## config.mk

```make
export PLATFORM = ihp-sg13g2
export DESIGN_NAME = top_level_instantiation
export DESIGN_NICKNAME = d
export VERILOG_FILES = /design/src/rtl/hamming_pkg.sv /design/src/rtl/data_mem.sv /design/src/rtl/top_level_instantiation.sv
export SDC_FILE = /design/constraint.sdc
export NUM_CORES = 1
export LEC_CHECK = 0
export BUFFER_PORTS_ARGS = -buffer_cell sg13g2_buf_2
export CORE_AREA = 25 25 88 91
export DETAILED_ROUTE_END_ITERATION = 10
export DIE_AREA = 0 0 113 116
export GPL_ROUTABILITY_DRIVEN = 0
export HOLD_SLACK_MARGIN = 0.06
export SETUP_SLACK_MARGIN = 0.02
export SLEW_MARGIN = 25
export SYNTH_ARGS = -nofsm -noshare
export SYNTH_HDL_FRONTEND = slang
export SYNTH_SLANG_ARGS = --single-unit
```

## constraint.sdc

```tcl
create_clock -name clock -period 1.12 [get_ports clock]
set_clock_uncertainty 0.2 [all_clocks]
set_input_delay 0.112 -clock clock [delete_from_list [all_inputs] [get_ports clock]]
set_output_delay 0.112 -clock clock [all_outputs]
set_load 0.03 [all_outputs]
```

## src/rtl/hamming_pkg.sv

```systemverilog
// Shared constants, FSM state type and the SECDED codeword function for the
// program-1 Hamming encoder engine.
package hamming_pkg;

   localparam int NUM_MSG   = 15;
   localparam int SRC_BASE  = 0;
   localparam int DST_BASE  = 30;
   localparam int MEM_DEPTH = 256;
   localparam int AW        = $clog2(MEM_DEPTH);
   localparam int IDX_W     = 4;

   typedef enum logic [2:0] {
      S_IDLE  = 3'd0,
      S_RD_LO = 3'd1,
      S_RD_HI = 3'd2,
      S_WR_HI = 3'd3,
      S_WR_LO = 3'd4,
      S_DONE  = 3'd5
   } state_t;

   // Returns {high byte, low byte} as laid out in memory:
   // high = {d11..d5, p8}, low = {d4, d3, d2, p4, d1, p2, p1, p0}.
   function automatic logic [15:0] hamming_encode(input logic [11:1] d);
      logic p8;
      logic p4;
      logic p2;
      logic p1;
      logic p0;
      p8 = ^d[11:5];
      p4 = d[11] ^ d[10] ^ d[9] ^ d[8] ^ d[4] ^ d[3] ^ d[2];
      p2 = d[11] ^ d[10] ^ d[7] ^ d[6] ^ d[4] ^ d[3] ^ d[1];
      p1 = d[11] ^ d[9]  ^ d[7] ^ d[5] ^ d[4] ^ d[2] ^ d[1];
      p0 = ^{d, p8, p4, p2, p1};
      return {d[11:5], p8, d[4:2], p4, d[1], p2, p1, p0};
   endfunction

endpackage

```

## src/rtl/data_mem.sv

```systemverilog
// Byte-wide data memory: combinational read, synchronous write, no reset so
// contents survive a reset of the engine.
module data_mem
   import hamming_pkg::*;
(
   input  logic          i_clk,
   input  logic          i_we,
   input  logic [AW-1:0] i_addr,
   input  logic [7:0]    i_wdata,
   output logic [7:0]    o_rdata
);

   logic [7:0] core [0:MEM_DEPTH-1];

   assign o_rdata = core[i_addr];

   always_ff @(posedge i_clk) begin
      if (i_we) begin
         core[i_addr] <= i_wdata;
      end
   end

endmodule

```

## src/rtl/top_level_instantiation.sv

```systemverilog
// Hamming SECDED encoder engine: reads 15 eleven-bit messages from its own
// memory, writes the 16-bit codewords back, and raises ack when finished.
module top_level_instantiation
   import hamming_pkg::*;
(
   input  logic clock,
   input  logic reset_n,
   input  logic req,
   output logic ack
);

   state_t           r_state;
   state_t           w_next;
   logic [IDX_W-1:0] r_idx;
   logic [11:1]      r_d;

   logic             w_we;
   logic [AW-1:0]    w_addr;
   logic [7:0]       w_wdata;
   logic [7:0]       w_rdata;
   logic [AW-1:0]    w_off;
   logic [15:0]      w_code;
   logic             w_last;

   // Byte offset of message/codeword i is 2*i from its base.
   assign w_off  = {{(AW-IDX_W-1){1'b0}}, r_idx, 1'b0};
   assign w_code = hamming_encode(r_d);
   assign w_last = (r_idx == IDX_W'(NUM_MSG - 1));

   always_ff @(posedge clock) begin
      if (!reset_n) begin
         r_state <= S_IDLE;
         r_idx   <= '0;
         r_d     <= '0;
      end else begin
         r_state <= w_next;
         case (r_state)
            S_IDLE, S_DONE: begin
               if (req) begin
                  r_idx <= '0;
               end
            end
            S_RD_LO: r_d[8:1]  <= w_rdata;
            S_RD_HI: r_d[11:9] <= w_rdata[2:0];
            S_WR_LO: begin
               if (!w_last) begin
                  r_idx <= r_idx + IDX_W'(1);
               end
            end
            default: ;
         endcase
      end
   end

   // Next state plus memory port control; req only matters in IDLE/DONE.
   always_comb begin
      w_next  = r_state;
      w_we    = 1'b0;
      w_addr  = AW'(SRC_BASE) + w_off;
      w_wdata = 8'h00;
      ack     = 1'b0;
      case (r_state)
         S_IDLE: begin
            if (req) begin
               w_next = S_RD_LO;
            end
         end
         S_RD_LO: begin
            w_addr = AW'(SRC_BASE) + w_off;
            w_next = S_RD_HI;
         end
         S_RD_HI: begin
            w_addr = AW'(SRC_BASE) + w_off + AW'(1);
            w_next = S_WR_HI;
         end
         S_WR_HI: begin
            w_we    = 1'b1;
            w_addr  = AW'(DST_BASE) + w_off + AW'(1);
            w_wdata = w_code[15:8];
            w_next  = S_WR_LO;
         end
         S_WR_LO: begin
            w_we    = 1'b1;
            w_addr  = AW'(DST_BASE) + w_off;
            w_wdata = w_code[7:0];
            w_next  = w_last ? S_DONE : S_RD_LO;
         end
         S_DONE: begin
            ack = 1'b1;
            if (req) begin
               w_next = S_RD_LO;
            end
         end
         default: w_next = S_IDLE;
      endcase
   end

   data_mem DM (
      .i_clk   (clock),
      .i_we    (w_we),
      .i_addr  (w_addr),
      .i_wdata (w_wdata),
      .o_rdata (w_rdata)
   );

endmodule

```

; Word-level counts from Yosys, hierarchy flattened
; Cells that the tools add are included.
[totals]
reg_bits = 7
in_bits = 3
word_cells = 22
[classes]
n_addsub = 1
n_eq_ne = 8
mux = 7
n_reduce_logical = 4
[op_table]
columns = operator, count
row1 = $pmux W3 S5, 1
row2 = $mux W4, 2
row3 = $pmux W4 S2, 1
row4 = $eq A3 B2 Y1 const B, 2
row5 = $eq A3 B3 Y1 const B, 2
row6 = $mux W3, 2
row7 = $add A4 B1 Y4 const B, 1
row8 = $eq A4 B4 Y1 const B, 1
row9 = $eq A3 B1 Y1 const B, 1
row10 = $logic_not A3 Y1, 1
row11 = $reduce_and A3 Y1, 1
row12 = $ne A2 B1 Y1 const B, 1
row13 = $ne A2 B2 Y1 const B, 1
row14 = $reduce_bool A2 Y1, 1
row15 = $reduce_or A2 Y1, 1
row16 = $mux W1, 1

; Logic depth before layout (Yosys ltp)
; Gate-level depths: netlist of run 1.
[depth]
ltp_word = 4
ltp_mapped = 4
ltp_nobuf = 4

; Least setup slack after synthesis of run 1
; No wires, ideal clock.
[synth_path]
kind = flip-flop to flip-flop
startpoint = register r_state[2]
endpoint = register r_idx[3]
setup_time_ps = 123
t_arrival_ps = 640
slack_ps = 157
path_stages_with_launch = 5
path_buffers = 0
cell_sequence = dfrbpq_1 or2_1 a21oi_2 or3_1 a21oi_2
[synth_between]
elab_chain_cells = 4
[synth_rtl]
columns = item, line
row1 = from (decl), top_level_instantiation.sv:12  ; state_t r_state;
row2 = from (signal assigned), top_level_instantiation.sv:36  ; r_state <= w_next;
row3 = $eq A3 B3 Y1 or $logic_not A3 Y1 (tied branches), top_level_instantiation.sv:37  ; case (r_state)
row4 = $reduce_or A2 Y1 (no line), --
row5 = $ne A2 B1 Y1 (no line) or $reduce_bool A2 Y1 (tied branches), --
row6 = $reduce_and A3 Y1 (no line), --
row7 = to (signal assigned), top_level_instantiation.sv:47  ; r_idx <= r_idx + IDX_W'(1);
row8 = to (decl), top_level_instantiation.sv:14  ; logic [IDX_W-1:0] r_idx;
; Parallel ways exist; a longest one is shown, timed or not.
; A chain may end at the register's enable or synchronous reset.

; Final worst setup path of run 1
[layout_path]
startpoint = register r_state[1]
endpoint = register r_idx[3]
; Same word-level chain as after synthesis.

==> run summary, run 1 <==
Hold Crit Depth = 4
Clk Latency, worst-skew pair = 150 ps
Crit Path Max Fanout = 6
Placed Instances = 56
Slew Viols, Final = 0
CP Data Required Time = 950 ps
Via density = 5.56
Max_cap viols = 0
Share of layout cells above drive strength 1 = 0.180
Cell taking the most area after synthesis = dfrbpq_1
Pwr dens = 604 nW/um^2
Status = completed
Most common cell after layout, fill and taps aside = tiehi
CTS tree = done
Synth Warn # = 1
PortBufs = 3
Initial antenna violation count = 0
Setup violations, final = 0
Maximum clock path buffer count = 2
Dpl ws = 116 ps
Overall global routing resource usage = 0.0140
Power Total = 523 uW
R2R Path End = r_idx[3]$_SDFFE_PN0P_
# DRC = 0
Final Hold Vio Count = 0
Top cell type's share of synthesized area = 0.466
Area Growth Syn to Fin = 17.5%
CTS Sinks = 7
Placement Rows = 17
Max-fanout violation count = 0
Total grt overflow = 0
Reg clk slew, reported paths = 50 ps
Die Y = 116 microns
#FFs+latches synth = 7
RR Startpoint = r_state[1]$_SDFFE_PN0P_
Critical Path Sink Type = register
Post-route setup TNS = 0 ps
Initial core utilization = 0.184
Commonest non-fill, non-tap cells in the layout = tiehi (7), inv_1 (6), buf_2 (6), dfrbpq_1 (6), o21ai_1 (5)
Via count = 339
Slew HR = 0.922
Main area contributors after synthesis = dfrbpq_1 (47%), o21ai_1 (6.2%), a21oi_2 (3.9%)
Slew @ Worst Pin = 195 ps
Register area share after synthesis = 0.466
Netlist cell types = 23
Core footprint = 4010 sq um
CP arrival = 850 ps
Syn_area_per_cell = 16.0 sq um
Total CTS buffers = 3
Hold Path Sink = r_idx[3]$_SDFFE_PN0P_
RSZ-0062 raised after global routing = false
Wire per inst = 17.9 microns
Maximum VDD drop = 0.00255 V
Nets = 65
Die W = 113 microns
DRT iter0 DRCs = 12
Final wirelength = 1090 microns
Syn Std Cell Area = 737 sq um
Worst setup margin = 97.6 ps
Worst R2R Setup Slack = 100 ps
Detail Route Antenna Nets = 0
Crit share post-route = 0.913
Setup Buffers After CTS = 0
Minimum clock period = 1020 ps
HP Class = input port to register
Tap cells = 0
Vias in the first global route = 332
Antenna cell count = 0
Fill count = 292
First-pass GRT wire length = 1860 microns
FF-to-FF path depth = 4
Largest net degree at the start of global routing = 7
Static leakage = 0.197 uW
Root Buffer = buf_2
Ports = 4
Die area = 13,100 sq um
Hold path start = req
CTS H-tree lvls = 1
Final Non-Filler Cells = 61
CP startpoint kind = register
First-pass DRT Iterations = 2
Post-DP HPWL = 896 microns
Critical path class = register to register
Syn Inst Count = 46
Max Clk Rate = 0.978 GHz
-- area by class of cell --
type,count,area [sq um],area share
Sequential cell,7,345,0.398
Timing Repair Buffer,5,50.8,0.0587
Multi-Input combinational cell,33,359,0.415
Clock inverter,1,5.44,0.00629
Clock buffer,3,27.2,0.0314
Tie cell,7,50.8,0.0587
Inverter,5,27.2,0.0314
-- state kept, by name, indices dropped and copies added, names as in the netlist --
| signal | cells |
|---|---|
| r_idx | 4 |
| r_state | 3 |
-- cells by family (layout without fill, tap and decap cells) --
kind of cell,after synthesis,after routing,share of synthesized area
AO/OA/AOI/OAI,12,12,0.177
buffers and inverters,5,14,0.0369
multiplexers,1,1,0.0246
AND/OR/NAND/NOR,18,18,0.246
flip-flops,7,7,0.466
XOR/XNOR,2,2,0.0394
other,1,7,0.00985
-- worst max-delay path, stage by stage (launching register included) --
cell and delay (ps):
dfrbpq_1 240, nor2b_2 110, nand3_1 120, or3_1 160, a21oi_2 60
-- layer usage --
layer,up-vias,routed length [microns],GRT usage,share of wire
Metal5,-,0,0,0
Metal4,0,9,0,0.0083
Metal3,2,563,0.0274,0.52
Metal2,150,516,0.0285,0.47
Metal1,187,-,-,-
-- Yosys cell counts (all sizes together) --
cell and instances:
o21ai 5, xor2 1, nor2b 2, mux2 1, a221oi 1, nor2 2, and2 3, dfrbpq 7
nor3 2, nand2b 2, and4 1, inv 5, nand3b 1, xnor2 1, or3 2, or2 1
nand2 1, nand3 1, a21o 1, a22oi 1, a21oi 4, tiehi 1
-- where the power goes --
| group | switching, uW | total, uW | internal (uW) |
|---|---|---|---|
| clock | 57.2 | 113 | 55.5 |
| combinational | 25.2 | 48.1 | 22.8 |
| sequential | 10.9 | 362 | 351 |
-- per-stage QoR --
stage | hold WS (ps) | utilization | instance area (sq um)
detailed placement | 89.2 | 0.203 | 815
global route | 121 | 0.216 | 865
CTS | 97.9 | 0.215 | 864
floorplan | -3.39 | - | 780
finish | 107 | 0.216 | 865
global placement | 83.2 | 0.203 | 815
-- what timing repair did --
| item | in CTS | in global routing |
|---|---|---|
| hold buffers | 1 | 0 |
| resized for setup | 0 | 1 |
| hold endpoints to repair | 7 | 0 |
| endpoints found under the setup margin | 0 | 1 |
-- worst max-delay path by stage --
stage | end | slack (ps) | cells past startpoint | startpoint
3_5_place_dp | r_idx[3]$_SDFFE_PN0P_ | 120 | 4 | r_state[1]$_SDFFE_PN0P_
2_1_floorplan | r_idx[3]$_SDFFE_PN0P_ | 160 | 4 | r_state[2]$_SDFFE_PN0P_
5_1_grt | ack | 30 | 3 | r_state[2]$_SDFFE_PN0P_
3_3_place_gp | r_idx[0]$_SDFFE_PN0P_ | 120 | 4 | r_state[2]$_SDFFE_PN0P_
4_1_cts | ack | 50 | 3 | r_state[2]$_SDFFE_PN0P_
6_report | r_idx[3]$_SDFFE_PN0P_ | 100 | 4 | r_state[1]$_SDFFE_PN0P_
(Power assumes the default switching activity.)
==> run 2: changes to the inputs <==
--- a/config.mk
+++ b/config.mk
@@ -7,6 +7,7 @@
 export LEC_CHECK = 0
 export BUFFER_PORTS_ARGS = -buffer_cell sg13g2_buf_2
 export CORE_AREA = 25 25 88 91
+export CTS_BUF_LIST = sg13g2_buf_16
 export DETAILED_ROUTE_END_ITERATION = 10
 export DIE_AREA = 0 0 113 116
 export GPL_ROUTABILITY_DRIVEN = 0
==> constraint.sdc (replaced) <==
create_clock -name clock -period 1.12 [get_ports clock]
set_clock_uncertainty 0.2 [all_clocks]
set_input_delay 0.056 -clock clock [delete_from_list [all_inputs] [get_ports clock]]
set_output_delay 0.056 -clock clock [all_outputs]
set_load 0.03 [all_outputs]
==> run 2 against run 1 <==
Net effect:
- largest cell class unchanged
- clock power rose to 4.3 times the previous value
- global-route usage barely moved
- sequential share of layout area fell by 4.6 points
- register-to-register slack barely moved
==> run summary, run 2 (synthesis results as in run 1) <==
Status = completed
Total grt overflow = 0 (unchanged)
Area Growth Syn to Fin = 32.0%
Clk Latency, worst-skew pair = 120 ps (-30 ps)
First-pass DRT Iterations = 2 (unchanged)
Power Total = 900 uW (+72%)
Overall global routing resource usage = 0.0142 (+0.000235)
Critical path class = register to register
Placement Cell Area = 815 sq um (unchanged)
Slowest-stage cell, CP = dfrbpq_1
CTS tree = done
CP Data Required Time = 910 ps (-40 ps)
Max-fanout violation count = 0 (unchanged)
Die Y = 116 microns (unchanged)
Maximum clock path buffer count = 2 (unchanged)
Root Buffer = buf_16
Crit path max-delay family = simple AND/OR/NAND/NOR gates
# DRC = 0 (unchanged)
Initial core utilization = 0.184 (unchanged)
Static leakage = 0.193 uW (-1.8%)
Pwr dens = 926 nW/um^2 (+53%)
Core footprint = 4010 sq um (unchanged)
Biggest register = r_idx
Reg clk slew, reported paths = 20 ps (-30 ps)
Ports = 4 (unchanged)
Detail Route Antenna Nets = 0 (unchanged)
Setup violations, final = 0 (unchanged)
Max Clk Rate = 0.989 GHz (+1.1%)
DRT iter0 DRCs = 11 (-1)
RSZ-0062 raised after global routing = false
Die W = 113 microns (unchanged)
Slew @ Worst Pin = 199 ps (+3.49 ps)
Tap cells = 0 (unchanged)
Design area = 973 sq um (+12%)
Die area = 13,100 sq um (unchanged)
Minimum clock period = 1010 ps (-11.0 ps)
Max_cap viols = 0 (unchanged)
Setup Buffers After CTS = 0 (unchanged)
Via density = 5.46 (-1.8%)
Crit share post-route = 0.903 (-0.00978)
Wire per inst = 17.8 microns (-0.28%)
Nets = 65 (unchanged)
Worst path max stage delay = 230 ps (about the same)
CTS H-tree lvls = 1 (unchanged)
Largest regs = r_idx (4), r_state (3)
Placement Rows = 17 (unchanged)
Total CTS buffers = 3 (unchanged)
Post-DP HPWL = 896 microns (unchanged)
Initial antenna violation count = 0 (unchanged)
CP cell instances = nor2b_2 -> nand3_1 -> or3_1 -> a21oi_2
Final Hold Vio Count = 0 (unchanged)
Vias in the first global route = 331 (-0.30%)
Commonest non-fill, non-tap cells in the layout = dfrbpq_1 (7), tiehi (7), inv_1 (6)
Largest net degree at the start of global routing = 7 (unchanged)
Maximum VDD drop = 0.00408 V (+60%)
Post-route setup TNS = 0 ps (unchanged)
Final wirelength = 1090 microns (-0.28%)
Slew Viols, Final = 0 (unchanged)
Critical Path Sink Type = register
CP startpoint kind = register
CP arrival = 800 ps (-50 ps)
Slew HR = 0.921 (-0.00139)
Via count = 333 (-1.8%)
First-pass GRT wire length = 1870 microns (+0.81%)
Antenna cell count = 0 (unchanged)
CTS Sinks = 7 (unchanged)
PortBufs = 3 (unchanged)
Bufs and invs on worst path = 0 (unchanged)
Crit Path Max Fanout = 6 (unchanged)
Max reg flops = 4 (unchanged)
HP Class = input port to register
Share of layout cells above drive strength 1 = 0.164 (-0.0164)
run 2: cell types whose count changed in the layout (fill, tap and decap cells not counted):
cell,change
dfrbpq_2,-1
dfrbpq_1,+1
buf_16,+3
buf_2,-3
run 2: through the flow:
stage	utilization	hold slack [ps]	cells	setup WS (ps)
finish	0.243	85.3	61	109
global route	0.243	116	61	50.3
CTS	0.243	75.8	61	107
detailed placement	0.203	33.2	56	116
global placement	0.203	27.2	56	120
floorplan	-	-59.4	52	157
run 2: cell type report:
cell class | instances | area (sq um)
Tie cell | 7 | 50.8
Multi-Input combinational cell | 33 | 359
Fill cell | 287 | 3040
Inverter | 5 | 27.2
Clock buffer | 3 | 136
Clock inverter | 1 | 5.44
Sequential cell | 7 | 343
Timing Repair Buffer | 5 | 50.8
run 2: final timing paths:
check	start	end	slack (ps)	depth (start not counted)
worst max-delay path	r_state[1]$_SDFFE_PN0P_	r_idx[3]$_SDFFE_PN0P_	110	4
worst min-delay path	req	r_idx[3]$_SDFFE_PN0P_	90	4
worst max register to register	r_state[1]$_SDFFE_PN0P_	r_idx[3]$_SDFFE_PN0P_	110	4
worst min register to register	r_idx[0]$_SDFFE_PN0P_	r_idx[0]$_SDFFE_PN0P_	110	2
run 2: power breakdown:
part           total, uW  internal, uW  switching, uW
sequential           364           353           11.0
clock                488           391           96.1
combinational       48.2          22.8           25.5
run 2: timing repair:
action                                 in CTS  in global routing
resized for setup                           0                  0
endpoints found under the hold margin       7                  0
hold buffers                                1                  0
run 2: per-layer routing:
| layer | wire (microns) | vias up | global-route usage |
|---|---|---|---|
| Metal5 | 0 | - | 0 |
| Metal4 | 0 | 0 | 0 |
| Metal3 | 552 | 0 | 0.0266 |
| Metal2 | 534 | 145 | 0.0306 |
| Metal1 | - | 188 | - |
run 2: worst reg2reg max path, delay by kind of cell (launching register included):
kind / cells / stage delay [ps]
flip-flops: 1 / 230
AO/OA/AOI/OAI: 1 / 70
AND/OR/NAND/NOR: 3 / 390
==> run 3: changes to the inputs <==
--- a/config.mk
+++ b/config.mk
@@ -12,6 +12,7 @@
 export DIE_AREA = 0 0 113 116
 export GPL_ROUTABILITY_DRIVEN = 0
 export HOLD_SLACK_MARGIN = 0.06
+export PLACE_DENSITY = 0.36
 export SETUP_SLACK_MARGIN = 0.02
 export SLEW_MARGIN = 25
 export SYNTH_ARGS = -nofsm -noshare
==> run 3 against run 2 <==
Net effect:
- worst hold slack improved by 4.1 ps
- sequential power about the same
- cell count decreased by 1.6%
- flip-flop and latch count unchanged
==> run summary, run 3 (synthesis results as in run 1) <==
Die area = 13,100 sq um (unchanged)
Most common cell after layout, fill and taps aside = tiehi
Static leakage = 0.195 uW (+0.80%)
Largest regs = r_idx (4), r_state (3)
Die W = 113 microns (unchanged)
R2R Path End = r_idx[3]$_SDFFE_PN0P_
Clk Latency, worst-skew pair = 120 ps (about the same)
DRT iter0 DRCs = 17 (+6)
Crit Path Max Fanout = 6 (unchanged)
Wire per inst = 19.3 microns (+8.2%)
Core footprint = 4010 sq um (unchanged)
Ports = 4 (unchanged)
First-pass DRT Iterations = 2 (unchanged)
Pwr dens = 930 nW/um^2 (+0.49%)
Max-fanout violation count = 0 (unchanged)
CP arrival = 820 ps (+20 ps)
Crit share post-route = 0.913 (+0.0101)
Share of layout cells above drive strength 1 = 0.183 (+0.0194)
Reg clk slew, reported paths = 20 ps (about the same)
Total CTS buffers = 3 (unchanged)
# DRC = 0 (unchanged)
RR Startpoint = r_state[1]$_SDFFE_PN0P_
Final Hold Vio Count = 0 (unchanged)
CTS tree = done
Slew @ Worst Pin = 223 ps (+24.8 ps)
Antenna cell count = 0 (unchanged)
Final core occ = 0.241 (-0.00136)
Maximum clock path buffer count = 2 (unchanged)
Critical Path Sink Type = register
Initial core utilization = 0.184 (unchanged)
Fill count = 285 (-0.70%)
Worst R2R Setup Slack = 100 ps (about the same)
Area Growth Syn to Fin = 31.3%
Hold path start = req
CTS Sinks = 7 (unchanged)
Total grt overflow = 0 (unchanged)
CP startpoint kind = register
Max Clk Rate = 0.978 GHz (-1.1%)
Via density = 5.53 (+1.4%)
Max_cap viols = 0 (unchanged)
Critical path class = register to register
Root Buffer = buf_16
First-pass GRT wire length = 1930 microns (+3.0%)
Vias in the first global route = 338 (+2.1%)
Largest net degree at the start of global routing = 8 (+1)
Hold Crit Depth = 5 (+1)
Initial antenna violation count = 0 (unchanged)
Detail Route Antenna Nets = 0 (unchanged)
CP Data Required Time = 910 ps (about the same)
Status = completed
Placement Rows = 17 (unchanged)
RSZ-0062 raised after global routing = false
Slew HR = 0.911 (-0.00988)
Die Y = 116 microns (unchanged)
Hold Path Sink = r_state[0]$_SDFFE_PN0P_
PortBufs = 3 (unchanged)
Commonest non-fill, non-tap cells in the layout = tiehi (7), inv_1 (6), dfrbpq_1 (6)
CTS H-tree lvls = 1 (unchanged)
Biggest register = r_idx
Post-route setup TNS = 0 ps (unchanged)
Setup violations, final = 0 (unchanged)
Nets = 64 (-1.5%)
Slew Viols, Final = 0 (unchanged)
Max reg flops = 4 (unchanged)
FF-to-FF path depth = 4 (unchanged)
HP Class = input port to register
Via count = 332 (-0.30%)
Tap cells = 0 (unchanged)
Maximum VDD drop = 0.00333 V (-18%)
Post-DP HPWL = 875 microns (-2.3%)
Minimum clock period = 1020 ps (+11.3 ps)
Overall global routing resource usage = 0.0137 (-0.000548)
Final wirelength = 1160 microns (+6.4%)
==> run 3: cell types whose count changed in the layout (fill, tap and decap cells not counted), sizes merged <==
| cell | change |
|---|---|
| buf | -1 |
==> run 3: worst max path at each step <==
stage                            startpoint  slack, ps                     to  depth (start not counted)
floorplan           r_state[2]$_SDFFE_PN0P_        160  r_idx[3]$_SDFFE_PN0P_                          4
global placement    r_state[2]$_SDFFE_PN0P_         70  r_idx[0]$_SDFFE_PN0P_                          4
detailed placement  r_state[2]$_SDFFE_PN0P_         80  r_idx[3]$_SDFFE_PN0P_                          4
CTS                 r_state[2]$_SDFFE_PN0P_         70  r_idx[3]$_SDFFE_PN0P_                          4
global route        r_state[1]$_SDFFE_PN0P_         20  r_idx[3]$_SDFFE_PN0P_                          4
finish              r_state[1]$_SDFFE_PN0P_        100  r_idx[3]$_SDFFE_PN0P_                          4
==> run 3: power breakdown <==
group | total, uW | switching [uW] | internal (uW)
clock network | 488 | 96.2 | 391
logic | 46.5 | 24.0 | 22.5
registers | 365 | 11.6 | 354
==> run 3: cell type report <==
| class | count | area (sq um) | area share |
|---|---|---|---|
| Inverter | 5 | 27.2 | 0.0281 |
| Clock inverter | 1 | 5.44 | 0.00563 |
| Multi-Input combinational cell | 33 | 359 | 0.371 |
| Tie cell | 7 | 50.8 | 0.0525 |
| Sequential cell | 7 | 345 | 0.356 |
| Clock buffer | 3 | 136 | 0.141 |
| Timing Repair Buffer | 4 | 43.5 | 0.0450 |
==> run 3: through the flow <==
stage / instances / setup slack, ps / cell area [sq um] / hold slack (ps) / power [uW]
final: 60 / 97.3 / 967 / 89.4 / 900
after global routing: 60 / 20.7 / 967 / 114 / 930
after CTS: 60 / 68.9 / 965 / 85.9 / 909
after detailed placement: 55 / 80.8 / 807 / 30.0 / 412
after global placement: 55 / 69.7 / 807 / 34.0 / 413
after floorplan: 52 / 157 / 780 / -59.4 / 399
==> run 3: repair_timing <==
item,in CTS,in global routing
setup buffers,0,0
endpoints found under the hold margin,7,0
gates resized for setup,0,1
hold buffers,1,0
setup endpoints to repair,0,2
==> run 3: layer usage <==
layer	routed length [microns]	GRT usage	up-vias
Metal1	-	-	184
Metal5	0	0	-
Metal4	0	0	0
Metal3	614	0.0252	0
Metal2	541	0.0299	148
==> run 3: worst max-delay path: stages, from the launching register on <==
cell	delay, ps
dfrbpq_1	230
nor2b_2	110
nand3_1	130
or3_1	160
a21oi_2	70
